File: src/rtl/enum_seq_pkg.sv
// Shared types for the enumerated state sequencer: wrap direction and sequencing mode.
package enum_seq_pkg;

    typedef enum logic {
        DIR_UP   = 1'b0,
        DIR_DOWN = 1'b1
    } dir_e;

    typedef enum logic {
        MODE_WRAP   = 1'b0,
        MODE_BOUNCE = 1'b1
    } mode_e;

endpackage

File: src/rtl/dwell_cnt.sv
// Per-state dwell counter: done is raised on the enabled cycle where cnt has reached dwell.
// Latency: done is combinational from the registered count; en low stalls, clr wins over en.
module dwell_cnt #(
    parameter int DWELL_W = 4
) (
    input  logic               clk,
    input  logic               rst_n,
    input  logic               en,
    input  logic               clr,
    input  logic [DWELL_W-1:0] dwell,
    output logic               done
);

    logic [DWELL_W-1:0] cnt_q;
    logic [DWELL_W-1:0] cnt_d;

    // dwell is compared live, so a lowered dwell below cnt fires on the next enabled cycle
    always_comb begin
        cnt_d = cnt_q;
        done  = 1'b0;
        if (clr) begin
            cnt_d = '0;
        end else if (en) begin
            if (cnt_q >= dwell) begin
                done  = 1'b1;
                cnt_d = '0;
            end else begin
                cnt_d = cnt_q + DWELL_W'(1);
            end
        end
    end

    always_ff @(posedge clk or negedge rst_n) begin
        if (!rst_n) begin
            cnt_q <= '0;
        end else begin
            cnt_q <= cnt_d;
        end
    end

endmodule

File: src/rtl/enum_seq_fsm.sv
// Index sequencer stepping through NUM_STATES states in wrap or bounce order with a per-state dwell.
// Latency: outputs registered, pulses coincide with the new index; en low freezes everything.
module enum_seq_fsm
    import enum_seq_pkg::*;
#(
    parameter int NUM_STATES = 3,
    parameter int DWELL_W    = 4,
    parameter int STATE_W    = $clog2(NUM_STATES)
) (
    input  logic               clk,
    input  logic               rst_n,
    input  logic               en,
    input  logic               sync_clr,
    input  logic               dir,
    input  logic               mode,
    input  logic [DWELL_W-1:0] dwell,
    output logic [STATE_W-1:0] state_idx,
    output logic               state_chg,
    output logic               turn
);

    localparam logic [STATE_W-1:0] LAST = STATE_W'(NUM_STATES - 1);
    localparam logic [STATE_W-1:0] ONE  = STATE_W'(1);

    logic [STATE_W-1:0] state_q, state_d;
    dir_e               bdir_q, bdir_d;
    logic               chg_q, chg_d;
    logic               turn_q, turn_d;
    logic               adv;

    dwell_cnt #(
        .DWELL_W (DWELL_W)
    ) u_dwell_cnt (
        .clk   (clk),
        .rst_n (rst_n),
        .en    (en),
        .clr   (sync_clr),
        .dwell (dwell),
        .done  (adv)
    );

    always_comb begin
        state_d = state_q;
        bdir_d  = bdir_q;
        chg_d   = 1'b0;
        turn_d  = 1'b0;
        if (sync_clr) begin
            state_d = '0;
            bdir_d  = DIR_UP;
        end else if (adv) begin
            chg_d = 1'b1;
            if (mode_e'(mode) == MODE_WRAP) begin
                if (dir_e'(dir) == DIR_UP) begin
                    if (state_q == LAST) begin
                        state_d = '0;
                        turn_d  = 1'b1;
                    end else begin
                        state_d = state_q + ONE;
                    end
                end else begin
                    if (state_q == '0) begin
                        state_d = LAST;
                        turn_d  = 1'b1;
                    end else begin
                        state_d = state_q - ONE;
                    end
                end
            end else begin
                // Bounce reflects off either end; bdir only moves here so it survives wrap-mode spells
                if (bdir_q == DIR_UP) begin
                    if (state_q == LAST) begin
                        state_d = state_q - ONE;
                        bdir_d  = DIR_DOWN;
                        turn_d  = 1'b1;
                    end else begin
                        state_d = state_q + ONE;
                    end
                end else begin
                    if (state_q == '0) begin
                        state_d = ONE;
                        bdir_d  = DIR_UP;
                        turn_d  = 1'b1;
                    end else begin
                        state_d = state_q - ONE;
                    end
                end
            end
        end
    end

    always_ff @(posedge clk or negedge rst_n) begin
        if (!rst_n) begin
            state_q <= '0;
            bdir_q  <= DIR_UP;
            chg_q   <= 1'b0;
            turn_q  <= 1'b0;
        end else begin
            state_q <= state_d;
            bdir_q  <= bdir_d;
            chg_q   <= chg_d;
            turn_q  <= turn_d;
        end
    end

    assign state_idx = state_q;
    assign state_chg = chg_q;
    assign turn      = turn_q;

endmodule

File: config.mk
export PLATFORM = ihp-sg13g2
export DESIGN_NAME = enum_seq_fsm
export DESIGN_NICKNAME = d
export VERILOG_FILES = /design/src/rtl/enum_seq_pkg.sv /design/src/rtl/dwell_cnt.sv /design/src/rtl/enum_seq_fsm.sv
export SDC_FILE = /design/constraint.sdc
export NUM_CORES = 1
export LEC_CHECK = 0
export BUFFER_PORTS_ARGS = -buffer_cell sg13g2_buf_4
export CORE_AREA = 18 18 81 84
export DETAILED_ROUTE_END_ITERATION = 8
export DIE_AREA = 0 0 99 102
export PLACE_DENSITY = 0.42
export SYNTH_ARGS = -nofsm -noshare
export SYNTH_HDL_FRONTEND = slang
export SYNTH_SLANG_ARGS = --single-unit
File: constraint.sdc
create_clock -name clk -period 1.49 [get_ports clk]
set_input_delay 0 -clock clk [delete_from_list [all_inputs] [get_ports clk]]
set_output_delay 0 -clock clk [all_outputs]
set_load 0.02 [all_outputs]
---- Word level (Yosys, flattened, before mapping) ----
Index checks and enable logic that the tools add are counted.
word-level totals
  word-level logic and storage cells ...... 44
  input port bits ......................... 10
  bits in registers ....................... 9
  output and inout bits ................... 4
operators by class
  magnitude comparators ................... 1
  multiplexer cells ....................... 29
  equality and inequality tests ........... 1
  $add $sub $neg .......................... 3
  reductions and logical operators ........ 5
operators by type and width
  operator               number
  $mux W2                9
  $mux W1                17
  $mux W4                3
  $reduce_bool A2 Y1     3
  $add A4 B1 Y4 const B  1
  $ge A4 B4 Y1           1
  $add A2 B1 Y2 const B  1
  $eq A2 B2 Y1 const B   1
  $logic_not A2 Y1       1
  $reduce_and A2 Y1      1
  $sub A2 B1 Y2 const B  1

---- Logic depth before layout (Yosys ltp) ----
Gate-level depths: netlist of the first run.
  depth after elaboration ................. 6
  depth in mapped cells ................... 6
  mapped depth without buffers ............ 5

---- Modules after synthesis ----
A second synthesis of the first run with hierarchy kept.
second synthesis, totals
  cell total of the unflattened synthesis .. 76
  area, all modules ....................... 1,083.2 um^2
by module, submodules not included
  module        area each (um^2)  instances  cells each  sequential area each (um^2)
  dwell_cnt     613.3             1          49          196.0
  enum_seq_fsm  469.9             1          27          244.9

---- Worst setup path before layout of the first run ----
Ideal clock, no wire load.
  kind .................................... register -> register
  start point ............................. register u_dwell_cnt.cnt_q[2]
  end point ............................... register state_q[1] (netlist: state_idx[1])
  buffers on the path ..................... 1
  setup time .............................. 0.118 ns
  period minus slack after synthesis ...... 0.933 ns
  slack ................................... 0.557 ns
  arrival ................................. 0.815 ns
  cell stages (with the launch flop) ...... 7
  path through ............................ dfrbpq_1 -> nand2b_1 -> nand2_1 -> a221oi_1 -> o21ai_1 -> buf_4 -> mux2_1
on the way
  cells in the longest elaborated chain, start to end .. 5
ends and longest elaborated chain
  element                       line                text
  start, declared               dwell_cnt.sv:14     logic [DWELL_W-1:0] cnt_q;
  start signal, assigned        dwell_cnt.sv:37     cnt_q <= cnt_d;
  $ge A4 B4 Y1                  dwell_cnt.sv:24     if (cnt_q >= dwell) begin
  $mux W1                       dwell_cnt.sv:24
  $mux W1                       dwell_cnt.sv:23     end else if (en) begin
  $mux W1                       dwell_cnt.sv:21     if (clr) begin
  $reduce_bool A2 Y1 (no line)  --
  end signal, assigned          enum_seq_fsm.sv:98  state_q <= state_d;
  end, declared                 enum_seq_fsm.sv:25  logic [STATE_W-1:0] state_q, state_d;
No other way between the ends.
A chain may end at the register's enable or synchronous reset.

---- Worst setup path in the final report of the first run ----
  start point ............................. register u_dwell_cnt.cnt_q[0]
  end point ............................... register state_q[1] (netlist: state_idx[1])
The elaborated chain is that of the path after synthesis.

==> results of run 1 <==
[logic make-up (layout without fill, tap and decap cells)]
group	Yosys count	in the layout	synth area share (%)
AND/OR/NAND/NOR	24	24	24.2
XOR/XNOR	8	8	11.6
flip-flops	9	9	44.2
AO/OA/AOI/OAI	7	7	7.27
multiplexers	5	5	9.09
buffers and inverters	5	23	3.64
[state kept, by name, summed over array words and instances (netlist names)]
register / flops
turn: 1
bdir_q: 1
state_chg: 1
state_idx: 2
u_dwell_cnt.cnt_q: 4
[layout make-up]
cell class,instances,area (µm²)
clock buffer,3,27.2
clock inverter,1,5.44
fill,270,2780
inverter,4,21.8
multi-input combinational,44,521
sequential,9,441
timing repair buffer,15,212
[power by group]
part	total, mW	internal [mW]	switching (mW)
clock network	0.0930	0.0420	0.0509
logic	0.0531	0.0316	0.0215
registers	0.340	0.334	0.00627
total	0.486	0.407	0.0787
[placed cells by master (no fill, tap or decap)]
cell type       n
a221oi_1        1
buf_1           1
nor4_2          1
inv_1           5
dlygate4sd3_1   1
a21o_1          1
nand3_1         2
and3_1          5
o21ai_1         4
xor2_1          2
mux2_1          5
nor2b_1         3
nor3_1          1
nand4_1         1
dfrbpq_1        9
a21oi_1         1
buf_4          13
xnor2_1         6
buf_2           3
nand2_1         2
and2_1          1
nor2_1          3
nand2b_1        5
[layer usage]
metal   share of wire [%]  global-route usage [%]  vias to the layer above
Metal5                  0                       0                        -
Metal4               0.17                       0                        0
Metal3                 40                    3.75                        2
Metal2                 60                    6.63                      182
Metal1                  -                       -                      240
[through the flow]
step           cells  total power [mW]
2_1_floorplan     58             0.371
3_3_place_gp      71             0.399
3_5_place_dp      71             0.397
4_1_cts           76             0.490
5_1_grt           76             0.505
6_report          76             0.486
[final timing paths]
| kind | end | cells past startpoint |
|---|---|---|
| max | state_idx[1] | 5 |
| min | u_dwell_cnt.cnt_q[2] | 1 |
| max reg2reg | state_idx[1] | 5 |
| min reg2reg | turn | 1 |
| max in group asynchronous | u_dwell_cnt.cnt_q[0] | 2 |
| min in group clk | u_dwell_cnt.cnt_q[0] | 3 |
[critical path: stages (launching register included)]
cell	delay, ns
dfrbpq_1	0.23
nand2b_1	0.10
a21oi_1	0.08
a221oi_1	0.06
o21ai_1	0.37
mux2_1	0.24
[what timing repair did]
item	in CTS	in global routing
endpoints found under the hold margin	2	0
setup endpoints to repair	0	0
hold buffers	1	0
resized for setup	0	0
==> flow_summary.json, run 1 <==
{
  "relSlewSlack_pct": 83.5,
  "worstSetupPathType": "register to register",
  "ys_top_cells_by_count": "dfrbpq_1 (9), xnor2_1 (6), and3_1 (5), mux2_1 (5), nand2b_1 (5)",
  "status": "finished clean",
  "ys_seq_elements": 9,
  "clock-sinks": 9,
  "metal3_wirelength_um": 687,
  "die_w_um": 99,
  "worst_r2r_startpoint": "u_dwell_cnt.cnt_q[0]",
  "h-tree-depth": 1,
  "drt-total-wl_mm": 1.72,
  "io_buffers": 13,
  "yosys_warnings": 1,
  "rsz0062_at_grt": "false",
  "grt_pass1_vias": 446,
  "clk_pin_slew_worst_paths_ns": 0.06,
  "place_congestion": 0.471,
  "viasPerCell": 5.58,
  "report.final.slew_viol_count": 0,
  "syn_area_per_cell_um2": 17.2,
  "syn_nets": 68,
  "final_nets": 87,
  "antenna_found_initial": 0,
  "hold_viol": 0,
  "core_area_um2": 4010,
  "taps": 0,
  "worst_pin_slew_ns": 0.414,
  "rows": 17,
  "synth.distinct_cells": 20,
  "io_pins": 14,
  "vias": 424,
  "worstSetupStartpointType": "register",
  "grt_max_degree": 9,
  "clk_latency_ns": 0.15,
  "pre_cts_ws_ns": 0.321,
  "hold_path.class": "input port to asynchronous set/reset pin",
  "path_max_fanout": 8,
  "startpoint": "u_dwell_cnt.cnt_q[0]",
  "final_antenna_net_count": 0,
  "period_share_pct": 79.6,
  "grt.overflow.total": 0,
  "timing.fmax_mhz": 843,
  "drc": 0,
  "place_area_um2": 1180,
  "cts-buffers-inserted": 3,
  "die_area_um2": 10100,
  "fin_ws_ns": 0.304,
  "setup_viol": 0,
  "setup_tns_ns": 0,
  "place_hpwl_mm": 1.36,
  "fin_skew_ns": 0.00319,
  "first_iter_violations": 6,
  "ys_seq_area_share_pct": 44.2,
  "utilization_pct": 30.6,
  "dr_wl_metal4_um": 3,
  "ir_drop_v": 0.00116,
  "die_h_um": 102,
  "post-cts-setup-buffer-count": 0,
  "clockRootBuffer": "buf_2",
  "rrSetupSlack_ns": 0.30,
  "period_minus_slack_ns": 1.19,
  "synth.area.top_cells": "dfrbpq_1 (44%), mux2_1 (9.1%), xnor2_1 (8.7%), and3_1 (6.4%), nand2b_1 (4.5%)",
  "cp.arrival_ns": 1.23,
  "dr.pass1.iters": 2,
  "p_per_area_nw_per_um2": 396,
  "cp-end-kind": "register",
  "netlist_instances": 58,
  "area_delta_synth_final_pct": 23.1,
  "cts_tree": "built",
  "total_leakage_power_nw": 179,
  "clk_path_buf_depth": 2,
  "yosysMostFrequentCell": "dfrbpq_1",
  "drv_fanout": 0,
  "grt_pass1_wl_mm": 2.74,
  "yosysTopAreaCell": "dfrbpq_1",
  "wl_per_cell_um": 22.6,
  "wl_metal2_mm": 1.03,
  "fin_area_um2": 1230,
  "synth_flop_cell": "dfrbpq_1",
  "cap_violations": 0,
  "synth_top_area_share_pct": 44.2,
  "grt_usage_pct": 2.52,
  "antenna-diode-count": 0,
  "drive_gt1_share_pct": 22.4,
  "required_ns": 1.53,
  "whs_ns": 0.0162,
  "syn-cell-area_um2": 998,
  "initial_core_util_pct": 24.9
}
No activity file was read; power rests on OpenSTA's default activity.
==> inputs of run 2 (changes only) <==
Clock period 1.49 ns to 1.1 ns, I/O delays scaled along.
==> flow_summary.json, run 2 (synthesized netlist as in run 1, its figures left out) <==
{
  "area_delta_synth_final_pct": 27.1,
  "largest_register_ffs": 4,
  "fin_area_um2": 1270,
  "worst_r2r_startpoint": "u_dwell_cnt.cnt_q[0]",
  "period_minus_slack_ns": 1.01,
  "grt.overflow.total": 0,
  "period_share_pct": 91.5,
  "fin_skew_ns": 0.00233,
  "required_ns": 1.14,
  "initial_core_util_pct": 24.9,
  "final-seq-area_um2": 443,
  "cp-end-kind": "register",
  "h-tree-depth": 1,
  "final_antenna_net_count": 0,
  "grt_pass1_vias": 466,
  "antenna_found_initial": 0,
  "cts-buffers-inserted": 3,
  "die_area_um2": 10100,
  "timing.fmax_mhz": 994,
  "cpMaxStageDelayCell": "dfrbpq_1",
  "antenna-diode-count": 0,
  "path_max_fanout": 6,
  "r2r_end": "u_dwell_cnt.cnt_q[0]",
  "clock-sinks": 9,
  "dpl.cell_count": 73,
  "place_congestion": 0.475,
  "reg2reg_depth": 7,
  "worstSetupStartpointType": "register",
  "cp_cell_sequence": "nand2b_1 -> a21oi_1 -> a221oi_1 -> o21ai_1 -> buf_2 -> buf_1 -> and3_1",
  "multi_input_area_um2": 521,
  "grt_max_degree": 9,
  "worst_pin_slew_ns": 0.172,
  "combPwrFrac_pct": 11.8,
  "crit_family": "compound AO/OA/AOI/OAI gates",
  "utilization_pct": 31.6,
  "place_hpwl_mm": 1.41,
  "drt-total-wl_mm": 1.77,
  "worst-path-buf-inv": 2,
  "viasPerCell": 5.52,
  "taps": 0,
  "clockRootBuffer": "buf_2",
  "setup_viol": 0,
  "rows": 17,
  "cts_tree": "built",
  "fill_cells": 281,
  "clk_pin_slew_worst_paths_ns": 0.06,
  "relSlewSlack_pct": 93.2,
  "cp.arrival_ns": 1.05,
  "switching_share_pct": 16.6,
  "p_switching_mw": 0.110,
  "fin_ws_ns": 0.0940,
  "place_area_um2": 1200,
  "drive_gt1_share_pct": 23.5,
  "io_buffers": 13,
  "vias": 447,
  "wl_per_cell_um": 21.8,
  "drc": 0,
  "final_nets": 92,
  "stdcell_count": 81,
  "final_common_cell": "buf_4",
  "worstSetupPathType": "register to register",
  "report.final.slew_viol_count": 0,
  "regMostFlops": "u_dwell_cnt.cnt_q",
  "pwr-share-clk_pct": 19.1,
  "p_int_mw": 0.554,
  "clk_path_buf_depth": 2,
  "status": "finished clean",
  "dr.pass1.iters": 4,
  "mostFrequentLayoutCells": "buf_4 (13), dfrbpq_1 (8), xnor2_1 (6)",
  "hold_viol": 0,
  "slowest_delay_ns": 0.20,
  "die_w_um": 99,
  "pre_cts_ws_ns": 0.0696,
  "power_mw": 0.665,
  "grt_pass1_wl_mm": 2.73,
  "first_iter_violations": 13,
  "setup_tns_ns": 0,
  "grt_usage_pct": 2.59,
  "die_h_um": 102,
  "clk_latency_ns": 0.15,
  "p_per_area_nw_per_um2": 524,
  "whs_ns": 0.0352,
  "cap_violations": 0,
  "core_area_um2": 4010,
  "drv_fanout": 0,
  "total_leakage_power_nw": 176,
  "p_seq_share_pct": 69.1,
  "io_pins": 14,
  "ir_drop_v": 0.00167,
  "hold_path.class": "input port to asynchronous set/reset pin",
  "rrSetupSlack_ns": 0.09
}
## run 2: cell types whose count changed in the layout (fill, tap and decap cells not counted), sizes merged
| cell | before | now |
|---|---|---|
| buf | 17 | 22 |
## run 2: repair_timing
action | in CTS | in global routing
setup buffers | 0 | 3
hold endpoints to repair | 1 | 0
hold buffers | 1 | 0
gates resized for setup | 0 | 1
endpoints found under the setup margin | 0 | 3
## run 2: layer usage
metal   wire (µm)  track usage [%]
Metal5          0                0
Metal4         14                0
Metal3        714             4.05
Metal2       1040             6.54
## run 2: power by group through the flow
stage / Combinational, mW / Sequential (mW) / Clock, mW
after floorplan: 0.0346 / 0.468 / 0
after global placement: 0.0754 / 0.467 / 0
after detailed placement: 0.0749 / 0.467 / 0
after CTS: 0.0774 / 0.459 / 0.131
after global routing: 0.0855 / 0.459 / 0.145
final: 0.0785 / 0.459 / 0.127
## run 2: worst max-delay path by stage
stage | startpoint | to | cells after the start
floorplan | u_dwell_cnt.cnt_q[2] | state_idx[1] | 6
global placement | u_dwell_cnt.cnt_q[2] | turn | 6
detailed placement | u_dwell_cnt.cnt_q[2] | turn | 6
CTS | u_dwell_cnt.cnt_q[2] | turn | 6
global route | u_dwell_cnt.cnt_q[0] | u_dwell_cnt.cnt_q[3] | 7
finish | u_dwell_cnt.cnt_q[0] | u_dwell_cnt.cnt_q[0] | 7
## run 2: final cells by class
type / count / share of cell area (%)
Clock buffer: 3 / 2.15
Clock inverter: 1 / 0.429
Inverter: 4 / 1.72
Multi-Input combinational cell: 44 / 41.1
Sequential cell: 9 / 34.9
Timing Repair Buffer: 20 / 19.7
==> inputs of run 3 (changes only) <==
Settings changed: RECOVER_POWER from default to 50, SETUP_SLACK_MARGIN from default to 0.5.
==> flow_summary.json, run 3 (synthesized netlist as in run 1, its figures left out) <==
{
  "status": "finished clean",
  "min_from": "en",
  "area_delta_synth_final_pct": 29.6,
  "total_leakage_power_nw": 174,
  "period_minus_slack_ns": 0.968,
  "clk_latency_ns": 0.16,
  "clk_pin_slew_worst_paths_ns": 0.06,
  "die_h_um": 102,
  "reg2reg_depth": 6,
  "final_common_cell": "buf_4",
  "initial_core_util_pct": 24.9,
  "worst_pin_slew_ns": 0.243,
  "whs_ns": 0.0731,
  "cp-end-kind": "register",
  "worstSetupPathType": "register to register",
  "io_pins": 14,
  "grt_usage_pct": 2.76,
  "grt_pass1_vias": 483,
  "required_ns": 1.15,
  "pwr-share-clk_pct": 19.4,
  "clock-sinks": 9,
  "period_share_pct": 88.0,
  "antenna_found_initial": 0,
  "mostFrequentLayoutCells": "buf_4 (11), buf_1 (8), xnor2_1 (6)",
  "grt.overflow.total": 0,
  "p_int_mw": 0.558,
  "holdPathEnd": "u_dwell_cnt.cnt_q[0]",
  "antenna-diode-count": 0,
  "cap_violations": 0,
  "grt_max_degree": 9,
  "report.final.slew_viol_count": 0,
  "p_per_area_nw_per_um2": 519,
  "fill_cells": 281,
  "cts_tree": "built",
  "hold_path.class": "input port to register",
  "p_switching_mw": 0.114,
  "die_area_um2": 10100,
  "cp_cell_sequence": "nand2b_1 -> nand2_1 -> a221oi_1 -> buf_1 -> o21ai_1 -> mux2_1",
  "hold_viol": 0,
  "grt_pass1_wl_mm": 2.95,
  "place_congestion": 0.470,
  "final_antenna_net_count": 0,
  "place_hpwl_mm": 1.38,
  "worst_r2r_startpoint": "u_dwell_cnt.cnt_q[2]",
  "relSlewSlack_pct": 90.3,
  "p_seq_share_pct": 68.6,
  "drc": 0,
  "fin_skew_ns": 0.00144,
  "taps": 0,
  "clk_path_buf_depth": 2,
  "switching_share_pct": 16.9,
  "cpMaxStageDelayCell": "dfrbpq_2",
  "final_nets": 94,
  "regMostFlops": "u_dwell_cnt.cnt_q",
  "worstSetupStartpointType": "register",
  "clockRootBuffer": "buf_2",
  "ir_drop_v": 0.00294,
  "drive_gt1_share_pct": 25.3,
  "viasPerCell": 5.59,
  "io_buffers": 13,
  "slowest_delay_ns": 0.21,
  "setup_tns_ns": 0,
  "first_iter_violations": 17,
  "drv_fanout": 0,
  "vias": 464,
  "path_max_fanout": 3,
  "rows": 17,
  "timing.fmax_mhz": 1030,
  "setup_viol": 0,
  "core_area_um2": 4010,
  "wl_per_cell_um": 21.7,
  "rrSetupSlack_ns": 0.13,
  "r2r_end": "bdir_q",
  "drt-total-wl_mm": 1.80,
  "combPwrFrac_pct": 11.9,
  "rsz0062_at_grt": "true",
  "die_w_um": 99,
  "cts-buffers-inserted": 3,
  "largest_register_ffs": 4,
  "dr.pass1.iters": 4,
  "cp.arrival_ns": 1.01,
  "min_path_cells": 3,
  "h-tree-depth": 1
}
==> run 3: cell count changes in the layout (fill, tap and decap cells not counted), sizes merged <==
cell         change
dlygate4sd3      +1
dlygate4sd2      +1
==> run 3: power groups by stage <==
stage / combinational, mW / clock, mW / sequential, mW
floorplan: 0.0347 / 0 / 0.469
global placement: 0.0707 / 0 / 0.471
detailed placement: 0.0702 / 0 / 0.471
CTS: 0.0788 / 0.132 / 0.462
global route: 0.0889 / 0.148 / 0.462
finish: 0.0803 / 0.131 / 0.461
==> run 3: worst max-delay path: cells and delay by family (launching register included) <==
kind	cells	cell delay, ns
AO/OA/AOI/OAI	2	0.26
flip-flops	1	0.21
multiplexers	1	0.14
AND/OR/NAND/NOR	2	0.13
buffers and inverters	1	0.12
==> run 3: metrics by stage <==
stage / util (%) / instance area (µm²) / std cells / power, mW / setup WS (ns)
2_1_floorplan: - / 1000 / 58 / 0.504 / 0.198
4_1_cts: 32.0 / 1280 / 81 / 0.673 / 0.153
3_5_place_dp: 29.7 / 1190 / 72 / 0.541 / 0.0934
5_1_grt: 32.3 / 1290 / 83 / 0.699 / 0.0481
6_report: 32.3 / 1290 / 83 / 0.672 / 0.132
3_3_place_gp: 29.7 / 1190 / 72 / 0.542 / 0.118
==> run 3: worst max path at each step <==
stage / end / depth (start not counted) / from / slack (ns)
6_report: bdir_q / 6 / u_dwell_cnt.cnt_q[2] / 0.13
5_1_grt: bdir_q / 6 / u_dwell_cnt.cnt_q[2] / 0.05
4_1_cts: bdir_q / 6 / u_dwell_cnt.cnt_q[2] / 0.15
3_5_place_dp: state_idx[1] / 6 / u_dwell_cnt.cnt_q[2] / 0.09
3_3_place_gp: state_idx[1] / 6 / u_dwell_cnt.cnt_q[2] / 0.12
2_1_floorplan: state_idx[1] / 6 / u_dwell_cnt.cnt_q[2] / 0.20
==> run 3: routing by layer <==
metal   vias up  routed length, µm  GRT usage [%]
Metal5        -                  0              0
Metal4        0                 13              0
Metal3       12                730           3.98
Metal2      199               1050           7.43
Metal1      253                  -              -
==> run 3: cell type report <==
| type | instances | area (µm²) | share of cell area, % |
|---|---|---|---|
| multi-input cells | 44 | 524 | 40.5 |
| flip-flops and latches | 9 | 450 | 34.8 |
| repair buffers | 22 | 265 | 20.5 |
| clock buffers | 3 | 27.2 | 2.10 |
| inverters | 4 | 21.8 | 1.68 |
| clock inverters | 1 | 5.44 | 0.421 |
==> run 3: repair_timing <==
item | 4_1_cts | 5_1_grt
setup buffers | 4 | 1
setup endpoints to repair | 11 | 9
gates resized for setup | 5 | 0
pin swaps | 5 | 2
hold endpoints to repair | 2 | 1
hold buffers | 1 | 1
